**src/rtl/sync_debounce_if.sv**
```systemverilog
// Level-signal bundle between a raw asynchronous source and the debouncer.
// rise/fall exist only when SYNC_DEBOUNCE_EDGE_EN is defined.
interface sync_debounce_if;
  // No valid/ready handshake here: din is a free-running level sampled every clock,
  // and dout/stable (plus rise/fall) are registered levels/pulses valid every cycle.
  logic din;
  logic dout;
  logic stable;
`ifdef SYNC_DEBOUNCE_EDGE_EN
  logic rise;
  logic fall;

  modport master (output din, input dout, input stable, input rise, input fall);
  modport slave  (input din, output dout, output stable, output rise, output fall);
`else
  modport master (output din, input dout, input stable);
  modport slave  (input din, output dout, output stable);
`endif
endinterface

```
**src/rtl/sync_debounce.sv**
```systemverilog
// Synchronise and debounce an asynchronous level; optional rise/fall pulses when
// SYNC_DEBOUNCE_EDGE_EN is defined. FSM state and counter exported for debug.
module sync_debounce #(
  parameter int   SYNC_STAGES = 2,
  parameter int   DB_CYCLES   = 16,
  parameter logic RST_VAL     = 1'b0,
  localparam int  CW          = $clog2(DB_CYCLES + 1)
) (
  input  logic                clk,
  input  logic                rst,
  sync_debounce_if.slave      db,
  output logic                dbg_state_o,
  output logic [CW-1:0]       dbg_cnt_o
);

  typedef enum logic {
    ST_STABLE = 1'b0,
    ST_COUNT  = 1'b1
  } state_t;

  state_t                 state_q;
  logic [SYNC_STAGES-1:0] sync_q;
  logic [CW-1:0]          cnt_q;
  logic                   dout_q;
  logic                   stable_q;
  logic                   s_sync;
  logic                   differ;
  logic                   accept;

  assign s_sync = sync_q[SYNC_STAGES-1];
  assign differ = (s_sync != dout_q);
  // A change is taken on the DB_CYCLES-th consecutive differing edge; with
  // DB_CYCLES=1 that is the very first one, straight out of STABLE.
  assign accept = differ && ((state_q == ST_COUNT) ? (cnt_q == CW'(DB_CYCLES - 1))
                                                   : (DB_CYCLES == 1));

`ifdef SYNC_DEBOUNCE_EDGE_EN
  logic rise_q;
  logic fall_q;
  assign db.rise = rise_q;
  assign db.fall = fall_q;
`endif

  always_ff @(posedge clk) begin
    if (rst) begin
      sync_q   <= {SYNC_STAGES{RST_VAL}};
      dout_q   <= RST_VAL;
      cnt_q    <= '0;
      state_q  <= ST_STABLE;
      stable_q <= 1'b1;
`ifdef SYNC_DEBOUNCE_EDGE_EN
      rise_q   <= 1'b0;
      fall_q   <= 1'b0;
`endif
    end else begin
      sync_q <= {sync_q[SYNC_STAGES-2:0], db.din};
`ifdef SYNC_DEBOUNCE_EDGE_EN
      rise_q <= 1'b0;
      fall_q <= 1'b0;
`endif
      if (accept) begin
        dout_q   <= s_sync;
        cnt_q    <= '0;
        state_q  <= ST_STABLE;
        stable_q <= 1'b1;
`ifdef SYNC_DEBOUNCE_EDGE_EN
        rise_q   <= s_sync;
        fall_q   <= ~s_sync;
`endif
      end else if (!differ) begin
        cnt_q    <= '0;
        state_q  <= ST_STABLE;
        stable_q <= 1'b1;
      end else if (state_q == ST_STABLE) begin
        cnt_q    <= CW'(1);
        state_q  <= ST_COUNT;
        stable_q <= 1'b0;
      end else begin
        cnt_q    <= cnt_q + CW'(1);
        stable_q <= 1'b0;
      end
    end
  end

  assign db.dout     = dout_q;
  assign db.stable   = stable_q;
  assign dbg_state_o = state_q;
  assign dbg_cnt_o   = cnt_q;

endmodule

```
**src/flat_wrapper.sv**
```systemverilog
// flat-port wrapper written by rule: the top's interface ports become plain ports
module sync_debounce_flat 
#(
  parameter int   SYNC_STAGES = 2,
  parameter int   DB_CYCLES   = 16,
  parameter logic RST_VAL     = 1'b0,
  localparam int  CW          = $clog2(DB_CYCLES + 1)
)
  (clk, rst, dbg_state_o, dbg_cnt_o, db_din, db_dout, db_stable);
  sync_debounce_if db_i ();
  input  logic clk;
  input  logic rst;
  output logic dbg_state_o;
  output logic [CW-1:0] dbg_cnt_o;
  input wire logic [$bits(db_i.din)-1:0] db_din;
  output wire logic [$bits(db_i.dout)-1:0] db_dout;
  output wire logic [$bits(db_i.stable)-1:0] db_stable;
  assign db_i.din = db_din;
  assign db_dout = db_i.dout;
  assign db_stable = db_i.stable;
  sync_debounce #(.SYNC_STAGES(SYNC_STAGES), .DB_CYCLES(DB_CYCLES), .RST_VAL(RST_VAL)) u_core (.clk(clk), .rst(rst), .db(db_i), .dbg_state_o(dbg_state_o), .dbg_cnt_o(dbg_cnt_o));
endmodule
```
**config.mk**
```make
export PLATFORM = asap7
export DESIGN_NAME = sync_debounce_flat
export DESIGN_NICKNAME = d
export VERILOG_FILES = /design/src/rtl/sync_debounce_if.sv /design/src/rtl/sync_debounce.sv /design/src/flat_wrapper.sv
export SDC_FILE = /design/constraint.sdc
export NUM_CORES = 1
export LEC_CHECK = 0
export ABC_CLOCK_PERIOD_IN_PS = 300
export BUFFER_PORTS_ARGS = -buffer_cell BUFx2_ASAP7_75t_R
export CAP_MARGIN = 20
export CORE_AREA = 2.5 2.5 6.6 6.8
export CORNER = WC
export CTS_BUF_LIST = BUFx16f_ASAP7_75t_R
export DETAILED_ROUTE_END_ITERATION = 7
export DIE_AREA = 0 0 9.1 9.3
export PLACE_DENSITY = 0.65
export SLEW_MARGIN = 15
export SYNTH_ARGS = -nofsm -noshare
export SYNTH_HDL_FRONTEND = slang
export SYNTH_SLANG_ARGS = --single-unit
export TNS_END_PERCENT = 30
```
**constraint.sdc**
```tcl
# times in ps, capacitances in fF
create_clock -name clk -period 300 [get_ports clk]
set_input_delay 60 -clock clk [delete_from_list [all_inputs] [get_ports clk]]
set_output_delay 60 -clock clk [all_outputs]
set_load 5 [all_outputs]
```
==> flow_summary.toml, run 1 <==
[status]
status = "finished clean"

[placement]
dpl_cell_area_um2 = 7.392
post-dp-hpwl_um = 80.10
gp_congestion = 0.4533
port_buffers = 10

[layout]
diodes = 0
drive_gt1_share_pct = 42.37
mostFrequentLayoutCell = "BUFx2"
finalNetCount = 63
layout_common_cells = "BUFx2 (14), INVx1 (10), DFFHQNx1 (10)"
fillers = 93
final_area_um2 = 8.413
areaGrowthSynthToFinish_pct = 49.11

[power_and_ir_drop]
power_density_mw_per_mm2 = 12500
peakVddDrop_uv = 4046
leakage_nw = 113.8

[synthesis]
synth_seq_area_share_pct = 51.68
synth.cell_area_um2 = 5.642
syn_nets = 45
synth_cells = 42
syn_area_per_cell_um2 = 0.1343
yosysWarnings = 1
post_synth_num_cell_types = 13
ys_seq_elements = 10

[clock_tree]
cts_tree = "done"
cts_root_buf = "BUFx16f"
cts_made_buffers = 3
cts_resized = 0
cts_setup_buffers = 0
clock_sinks = 10
cts_max_path_buffers = 2
clkTransAtPathRegs_ps = 11
htreeDepth = 1
clk_latency_ps = 48
cts_hold_buf = 0

[setup_path]
worstPathArrival_ps = 232
worstSetupPathType = "reg2out"
crit_path_start_kind = "flop"
cp_max_fo = 4
endpoint_kind = "output port"
crit_required_ps = 240

[die]
die-area_um2 = 84.63
fp.dieH_um = 9.300
coreArea_um2 = 16.40
rows = 15
initial_utilization_pct = 34.40
fp.dieW_um = 9.100
pin_count = 11

[global_route]
grt_usage_pct = 1.572
grt-ovfl-total = 0
grt_pass1_vias = 368
grt_max_degree = 7
grt_pass1_wl_um = 156

[routing]
drt_pre_antenna_iters = 1
drt_iter0_markers = 0
viasPerCell = 4.146
wl_um = 96
wire_per_inst_um = 1.079
drtAntennaViolNets = 0
drc = 0
vias = 369

[timing]
drv_slew = 0
rsz0062_at_grt = "no"
slew_headroom_pct = 81.63
hold_viol_final = 0
worst_pin_slew_ps = 58.77
hold-worst-slack_ps = 36.67
fin_crit_ps = 292.0
post-route-period-util_pct = 97.34
skew_ps = 1.433
finalSetupTns_ps = 0
setup_viol = 0
max_freq_ghz = 3.425

[job]
max_cap_violations = 0

[min_path]
hp-class = "in2reg"
[layout make-up]
cell class / instances / area, um^2 / share of cell area, %
clock inverters: 1 / 0.05832 / 0.6932
inverters: 10 / 0.4374 / 5.199
flip-flops and latches: 10 / 2.916 / 34.66
well taps: 30 / 0.8748 / 10.40
repair buffers: 14 / 1.021 / 12.13
clock buffers: 3 / 0.9623 / 11.44
multi-input cells: 21 / 2.143 / 25.48
[flip-flops by register name, summed over array words and instances, names as in the netlist]
register	cells
u_core.db.dout	1
u_core.db.stable	1
u_core.dbg_cnt_o	5
u_core.dbg_state_o	1
u_core.sync_q	2
[report_power, final]
| group | switching [mW] | total [mW] | internal, mW | leakage, nW |
|---|---|---|---|---|
| clock network | 0.0154 | 0.0699 | 0.0545 | 21.9 |
| logic | 0.00145 | 0.00288 | 0.00136 | 65.2 |
| registers | 0.000304 | 0.0324 | 0.0320 | 26.6 |
[Yosys cell counts, drive strengths merged]
library cell   n  share of area [%]
NAND2          2                3.1
AND3           5                7.8
AO21           1                1.6
NOR2           2                3.1
DFFHQN        10                 52
OR3            2                3.1
AND2           4                6.2
BUF            1                2.6
INV           10                7.8
AOI221         1                3.6
OR4            1                1.8
XOR2           2                5.7
OA211          1                2.1
[final timing paths]
check,from,to,slack (ps),cells after the start
worst max-delay path,u_core.dbg_cnt_o[0],dbg_cnt_o[0],8,3
worst min-delay path,rst,u_core.sync_q[1],37,2
worst max register to register,u_core.dbg_cnt_o[2],u_core.dbg_cnt_o[0],21,3
worst min register to register,u_core.sync_q[0],u_core.sync_q[1],73,1
[routing by layer]
layer	vias to the layer above	global-route usage, %	wire, um
M7	-	0	0
M6	0	0	0
M5	0	1.099	6
M4	8	1.439	12
M3	16	2.395	39
M2	181	2.981	38
M1	164	-	-
[stage by stage]
stage	setup WS (ps)	utilization, %	power (mW)	instances
2_1_floorplan	-19.25	-	0.03502	42
3_3_place_gp	25.09	45.07	0.03589	85
3_5_place_dp	23.13	45.07	0.03589	85
4_1_cts	5.097	51.29	0.1056	89
5_1_grt	1.228	51.29	0.1070	89
6_report	7.994	51.29	0.1051	89
[critical path: stages (launching register included)]
cell and delay [ps]:
DFFHQNx1 77, BUFx2 43, INVx1 18, BUFx2 44
[cell families (layout without fill, tap and decap cells)]
group,Yosys count,count (layout),share of synthesized area (%)
AOI/OAI and AO/OA,3,3,7.235
xor gates and xnor gates,2,2,5.685
buffers and inverters,11,28,10.34
DFF,10,10,51.68
and+or+nand+nor,16,16,25.06
(Power assumes the default switching activity.)
==> inputs of run 2 (changes only) <==
--- a/config.mk
+++ b/config.mk
@@ -5,7 +5,7 @@
 export SDC_FILE = /design/constraint.sdc
 export NUM_CORES = 1
 export LEC_CHECK = 0
-export ABC_CLOCK_PERIOD_IN_PS = 300
+export ABC_CLOCK_PERIOD_IN_PS = 260
 export BUFFER_PORTS_ARGS = -buffer_cell BUFx2_ASAP7_75t_R
 export CAP_MARGIN = 20
 export CORE_AREA = 2.5 2.5 6.6 6.8
==> constraint.sdc (replaced) <==
# times in ps, capacitances in fF
create_clock -name clk -period 260 [get_ports clk]
set_input_delay 52 -clock clk [delete_from_list [all_inputs] [get_ports clk]]
set_output_delay 52 -clock clk [all_outputs]
set_load 5 [all_outputs]
==> flow_summary.toml, run 2 (synthesized netlist as in run 1, its figures left out) <==
[die]
coreArea_um2 = 16.40
initial_utilization_pct = 34.40
pin_count = 11
rows = 15
fp.dieW_um = 9.100
die-area_um2 = 84.63
fp.dieH_um = 9.300

[global_route]
grt_usage_pct = 1.663
grt-ovfl-total = 0
grt_pass1_vias = 392
grt_pass1_wl_um = 171
grt_max_degree = 7

[timing]
hold_viol_final = 0
setup_viol = 4
fin_crit_ps = 269.9
skew_ps = 1.263
setup_ws_ps = -9.855
slew_headroom_pct = 81.05
worst_pin_slew_ps = 60.64
max_freq_ghz = 3.706
rsz0062_at_grt = "yes"
post-route-period-util_pct = 103.8
drv_slew = 0

[setup_path]
path_cells = "OR4x1, OR3x1, BUFx3, AND2x2"
crit_required_ps = 303
crit_family = "simple AND/OR/NAND/NOR gates"
slowest_stage = "DFFHQNx1"
worstSetupPathType = "reg2reg"
cpPeakStageDelay_ps = 77
worstPathArrival_ps = 313
endpoint_kind = "flop"
crit_buf_inv = 1
cp_max_fo = 3
crit_path_start_kind = "flop"

[layout]
drive_gt1_share_pct = 54.69
layout_common_cells = "DFFHQNx1 (10), BUFx3 (8), INVx2 (6), BUFx2 (6)"
diodes = 0
largest_reg_flops = 5
instances_no_fill = 94
areaGrowthSynthToFinish_pct = 64.87
final_area_um2 = 9.302
fillers = 84
mostFrequentLayoutCell = "DFFHQNx1"
finalNetCount = 68

[status]
status = "finished with violations"
violations = "negative setup slack"

[routing]
wl_um = 104
wire_per_inst_um = 1.106
wl_m4_um = 14
vias = 390
drc = 0
drtAntennaViolNets = 0
wl_m3_um = 46
drt_pre_antenna_iters = 2
drt_iter0_markers = 10
m2Wirelength_um = 35
viasPerCell = 4.149

[clock_tree]
cts_root_buf = "BUFx16f"
clkTransAtPathRegs_ps = 12
cts_made_buffers = 3
cts_max_path_buffers = 2
clk_latency_ps = 48
clock_sinks = 10
cts_tree = "done"
htreeDepth = 1

[placement]
dpl_cell_area_um2 = 7.538
port_buffers = 10
post-dp-hpwl_um = 83.40
place_inst = 87
gp_congestion = 0.4446

[power_and_ir_drop]
leakage_nw = 152.1
peakVddDrop_uv = 4200
power_density_mw_per_mm2 = 13120

[min_path]
hp-class = "in2reg"

[job]
max_cap_violations = 0
==> run 2: final cells by class <==
type	instances	area (um^2)	area share, %
sequential	10	2.916	31.35
inverter	10	0.5103	5.486
clock inverter	1	0.05832	0.6270
clock buffer	3	0.9623	10.34
multi-input combinational	21	2.143	23.04
tap	30	0.8748	9.404
timing repair buffer	19	1.837	19.75
==> run 2: what timing repair did <==
| item | 4_1_cts | 5_1_grt |
|---|---|---|
| setup buffers | 3 | 0 |
| pin swaps | 3 | 2 |
| resized for setup | 24 | 2 |
| hold buffers | 0 | 0 |
| endpoints found under the setup margin | 7 | 11 |
==> run 2: layer usage <==
layer | track usage (%) | part of all wire, % | vias up
M3 | 3.039 | 44 | 14
M1 | - | - | 173
M5 | 1.099 | 5.8 | 0
M4 | 1.538 | 13 | 7
M6 | 0 | 0 | 0
M2 | 2.597 | 34 | 196
M7 | 0 | 0 | -
==> run 2: path summary, 6_finish.rpt <==
path | start | to | slack [ps] | cells after the start
setup / recovery | u_core.dbg_cnt_o[1] | u_core.dbg_state_o | -10 | 4
hold reg to reg | u_core.sync_q[0] | u_core.sync_q[1] | 73 | 1
hold / removal | rst | u_core.sync_q[1] | 28 | 2
setup reg to reg | u_core.dbg_cnt_o[1] | u_core.dbg_state_o | -10 | 4
==> run 2: metrics by stage <==
stage | setup WS (ps) | hold WS [ps] | total power, mW | utilization, % | setup TNS, ps
after detailed placement | -12.22 | 74.33 | 0.04140 | 45.96 | -12.22
after floorplan | -59.25 | 44.76 | 0.04039 | - | -97.92
after CTS | -10.93 | 28.30 | 0.1225 | 56.44 | -36.55
after global routing | -19.20 | 28.53 | 0.1241 | 56.71 | -79.71
final | -9.855 | 27.68 | 0.1221 | 56.71 | -28.25
after global placement | -11.20 | 74.07 | 0.04143 | 45.96 | -11.20
==> run 2: power by group <==
part	leakage [nW]	switching [mW]	total [mW]	internal [mW]
clock network	21.9	0.0181	0.0810	0.0629
logic	104	0.00173	0.00369	0.00186
registers	26.6	0.000370	0.0373	0.0370
==> inputs of run 3 (changes only) <==
--- a/config.mk
+++ b/config.mk
@@ -13,6 +13,7 @@
 export CTS_BUF_LIST = BUFx16f_ASAP7_75t_R
 export DETAILED_ROUTE_END_ITERATION = 7
 export DIE_AREA = 0 0 9.1 9.3
+export MAX_ROUTING_LAYER = M5
 export PLACE_DENSITY = 0.65
 export SLEW_MARGIN = 15
 export SYNTH_ARGS = -nofsm -noshare
==> flow_summary.toml, run 3 (synthesized netlist as in run 1, its figures left out) <==
[routing]
vias = 395
wl_um = 104
drt_iter0_markers = 6
drc = 0
drt_pre_antenna_iters = 2
wire_per_inst_um = 1.106
viasPerCell = 4.202
drtAntennaViolNets = 0

[timing]
hold_viol_final = 0
max_freq_ghz = 3.709
skew_ps = 1.295
finalSetupTns_ps = -27.46
setup_viol = 4
fin_crit_ps = 269.6
drv_slew = 0
rsz0062_at_grt = "yes"
slew_headroom_pct = 81.07
setup_ws_ps = -9.607
post-route-period-util_pct = 103.7
worst_pin_slew_ps = 60.57

[clock_tree]
htreeDepth = 1
clk_latency_ps = 48
clock_sinks = 10
cts_root_buf = "BUFx16f"
cts_hold_buf = 0
cts_max_path_buffers = 2
cts_made_buffers = 3
clkTransAtPathRegs_ps = 12
cts_tree = "done"

[layout]
diodes = 0
final_area_um2 = 9.302
largest_reg_flops = 5
mostFrequentLayoutCell = "DFFHQNx1"
layout_common_cells = "DFFHQNx1 (10), BUFx3 (8), INVx2 (6), BUFx2 (6)"
drive_gt1_share_pct = 54.69
areaGrowthSynthToFinish_pct = 64.87
finalNetCount = 68

[setup_path]
cp_max_fo = 3
cpPeakStageDelay_ps = 77
endpoint_kind = "flop"
crit_required_ps = 304
crit_family = "simple AND/OR/NAND/NOR gates"
crit_path_start_kind = "flop"
worstPathArrival_ps = 313
worstSetupPathType = "reg2reg"
crit_buf_inv = 1
path_cells = "OR4x1, OR3x1, BUFx3, AND2x2"
slowest_stage = "DFFHQNx1"

[placement]
port_buffers = 10
post-dp-hpwl_um = 83.40
dpl_cell_area_um2 = 7.538
gp_congestion = 0.4792

[die]
coreArea_um2 = 16.40
initial_utilization_pct = 34.40
fp.dieH_um = 9.300
rows = 15
die-area_um2 = 84.63
fp.dieW_um = 9.100
pin_count = 11

[global_route]
grt-ovfl-total = 0
grt_pass1_vias = 394
grt_max_degree = 7
grt_pass1_wl_um = 170
grt_usage_pct = 2.161

[job]
max_cap_violations = 0

[power_and_ir_drop]
leakage_nw = 152.1
fin_total_pwr_mw = 0.1220
peakVddDrop_uv = 4199
power_density_mw_per_mm2 = 13110

[min_path]
hp-class = "in2reg"

[status]
status = "finished with violations"
violations = "negative setup slack"
[run 3: worst register-to-register path: cells and delay by family, from the launching register on]
| family | cells | stage delay (ps) |
|---|---|---|
| buf+inv | 1 | 36 |
| simple gates | 3 | 152 |
| flops | 1 | 77 |
[run 3: timing repair]
action                                  4_1_cts  5_1_grt
resized for setup                            24        2
endpoints found under the setup margin        7       11
hold endpoints to repair                      0        0
pin swaps                                     3        2
setup buffers                                 3        0
[run 3: cell type report]
type	instances	area, um^2
Multi-Input combinational cell	21	2.143
Clock inverter	1	0.05832
Fill cell	84	7.100
Sequential cell	10	2.916
Tap cell	30	0.8748
Inverter	10	0.5103
Timing Repair Buffer	19	1.837
Clock buffer	3	0.9623
[run 3: per-layer routing]
layer  vias to the layer above  wire length, um  part of all wire (%)  global-route usage [%]
M6                           0                0                     0                       -
M1                         173                -                     -                       -
M7                           -                0                     0                       -
M2                         199               35                    34                   2.597
M3                          14               46                    44                   3.075
M4                           9               14                    13                   1.538
M5                           0                6                   5.8                   1.052
[run 3: path summary, 6_finish.rpt]
check                                     endpoint  slack (ps)  cells after the start                 from
worst max register to register  u_core.dbg_state_o         -10                      4  u_core.dbg_cnt_o[1]
worst min register to register    u_core.sync_q[1]          73                      1     u_core.sync_q[0]
worst max-delay path            u_core.dbg_state_o         -10                      4  u_core.dbg_cnt_o[1]
worst min-delay path              u_core.sync_q[1]          28                      2                  rst
[run 3: power breakdown]
part | internal (mW) | switching [mW] | leakage, nW | total (mW)
Clock | 0.0629 | 0.0180 | 21.9 | 0.0809
Combinational | 0.00186 | 0.00173 | 104 | 0.00369
Sequential | 0.0370 | 0.000370 | 26.6 | 0.0373
Total | 0.102 | 0.0201 | 152 | 0.122
[run 3: metrics by stage]
stage / std cells / worst slack (ps) / util [%] / hold slack (ps)
2_1_floorplan: 42 / -59.25 / - / 44.76
3_3_place_gp: 87 / -11.21 / 45.96 / 74.08
3_5_place_dp: 87 / -12.23 / 45.96 / 74.33
4_1_cts: 94 / -10.95 / 56.44 / 28.27
5_1_grt: 94 / -19.20 / 56.71 / 28.52
6_report: 94 / -9.607 / 56.71 / 27.61
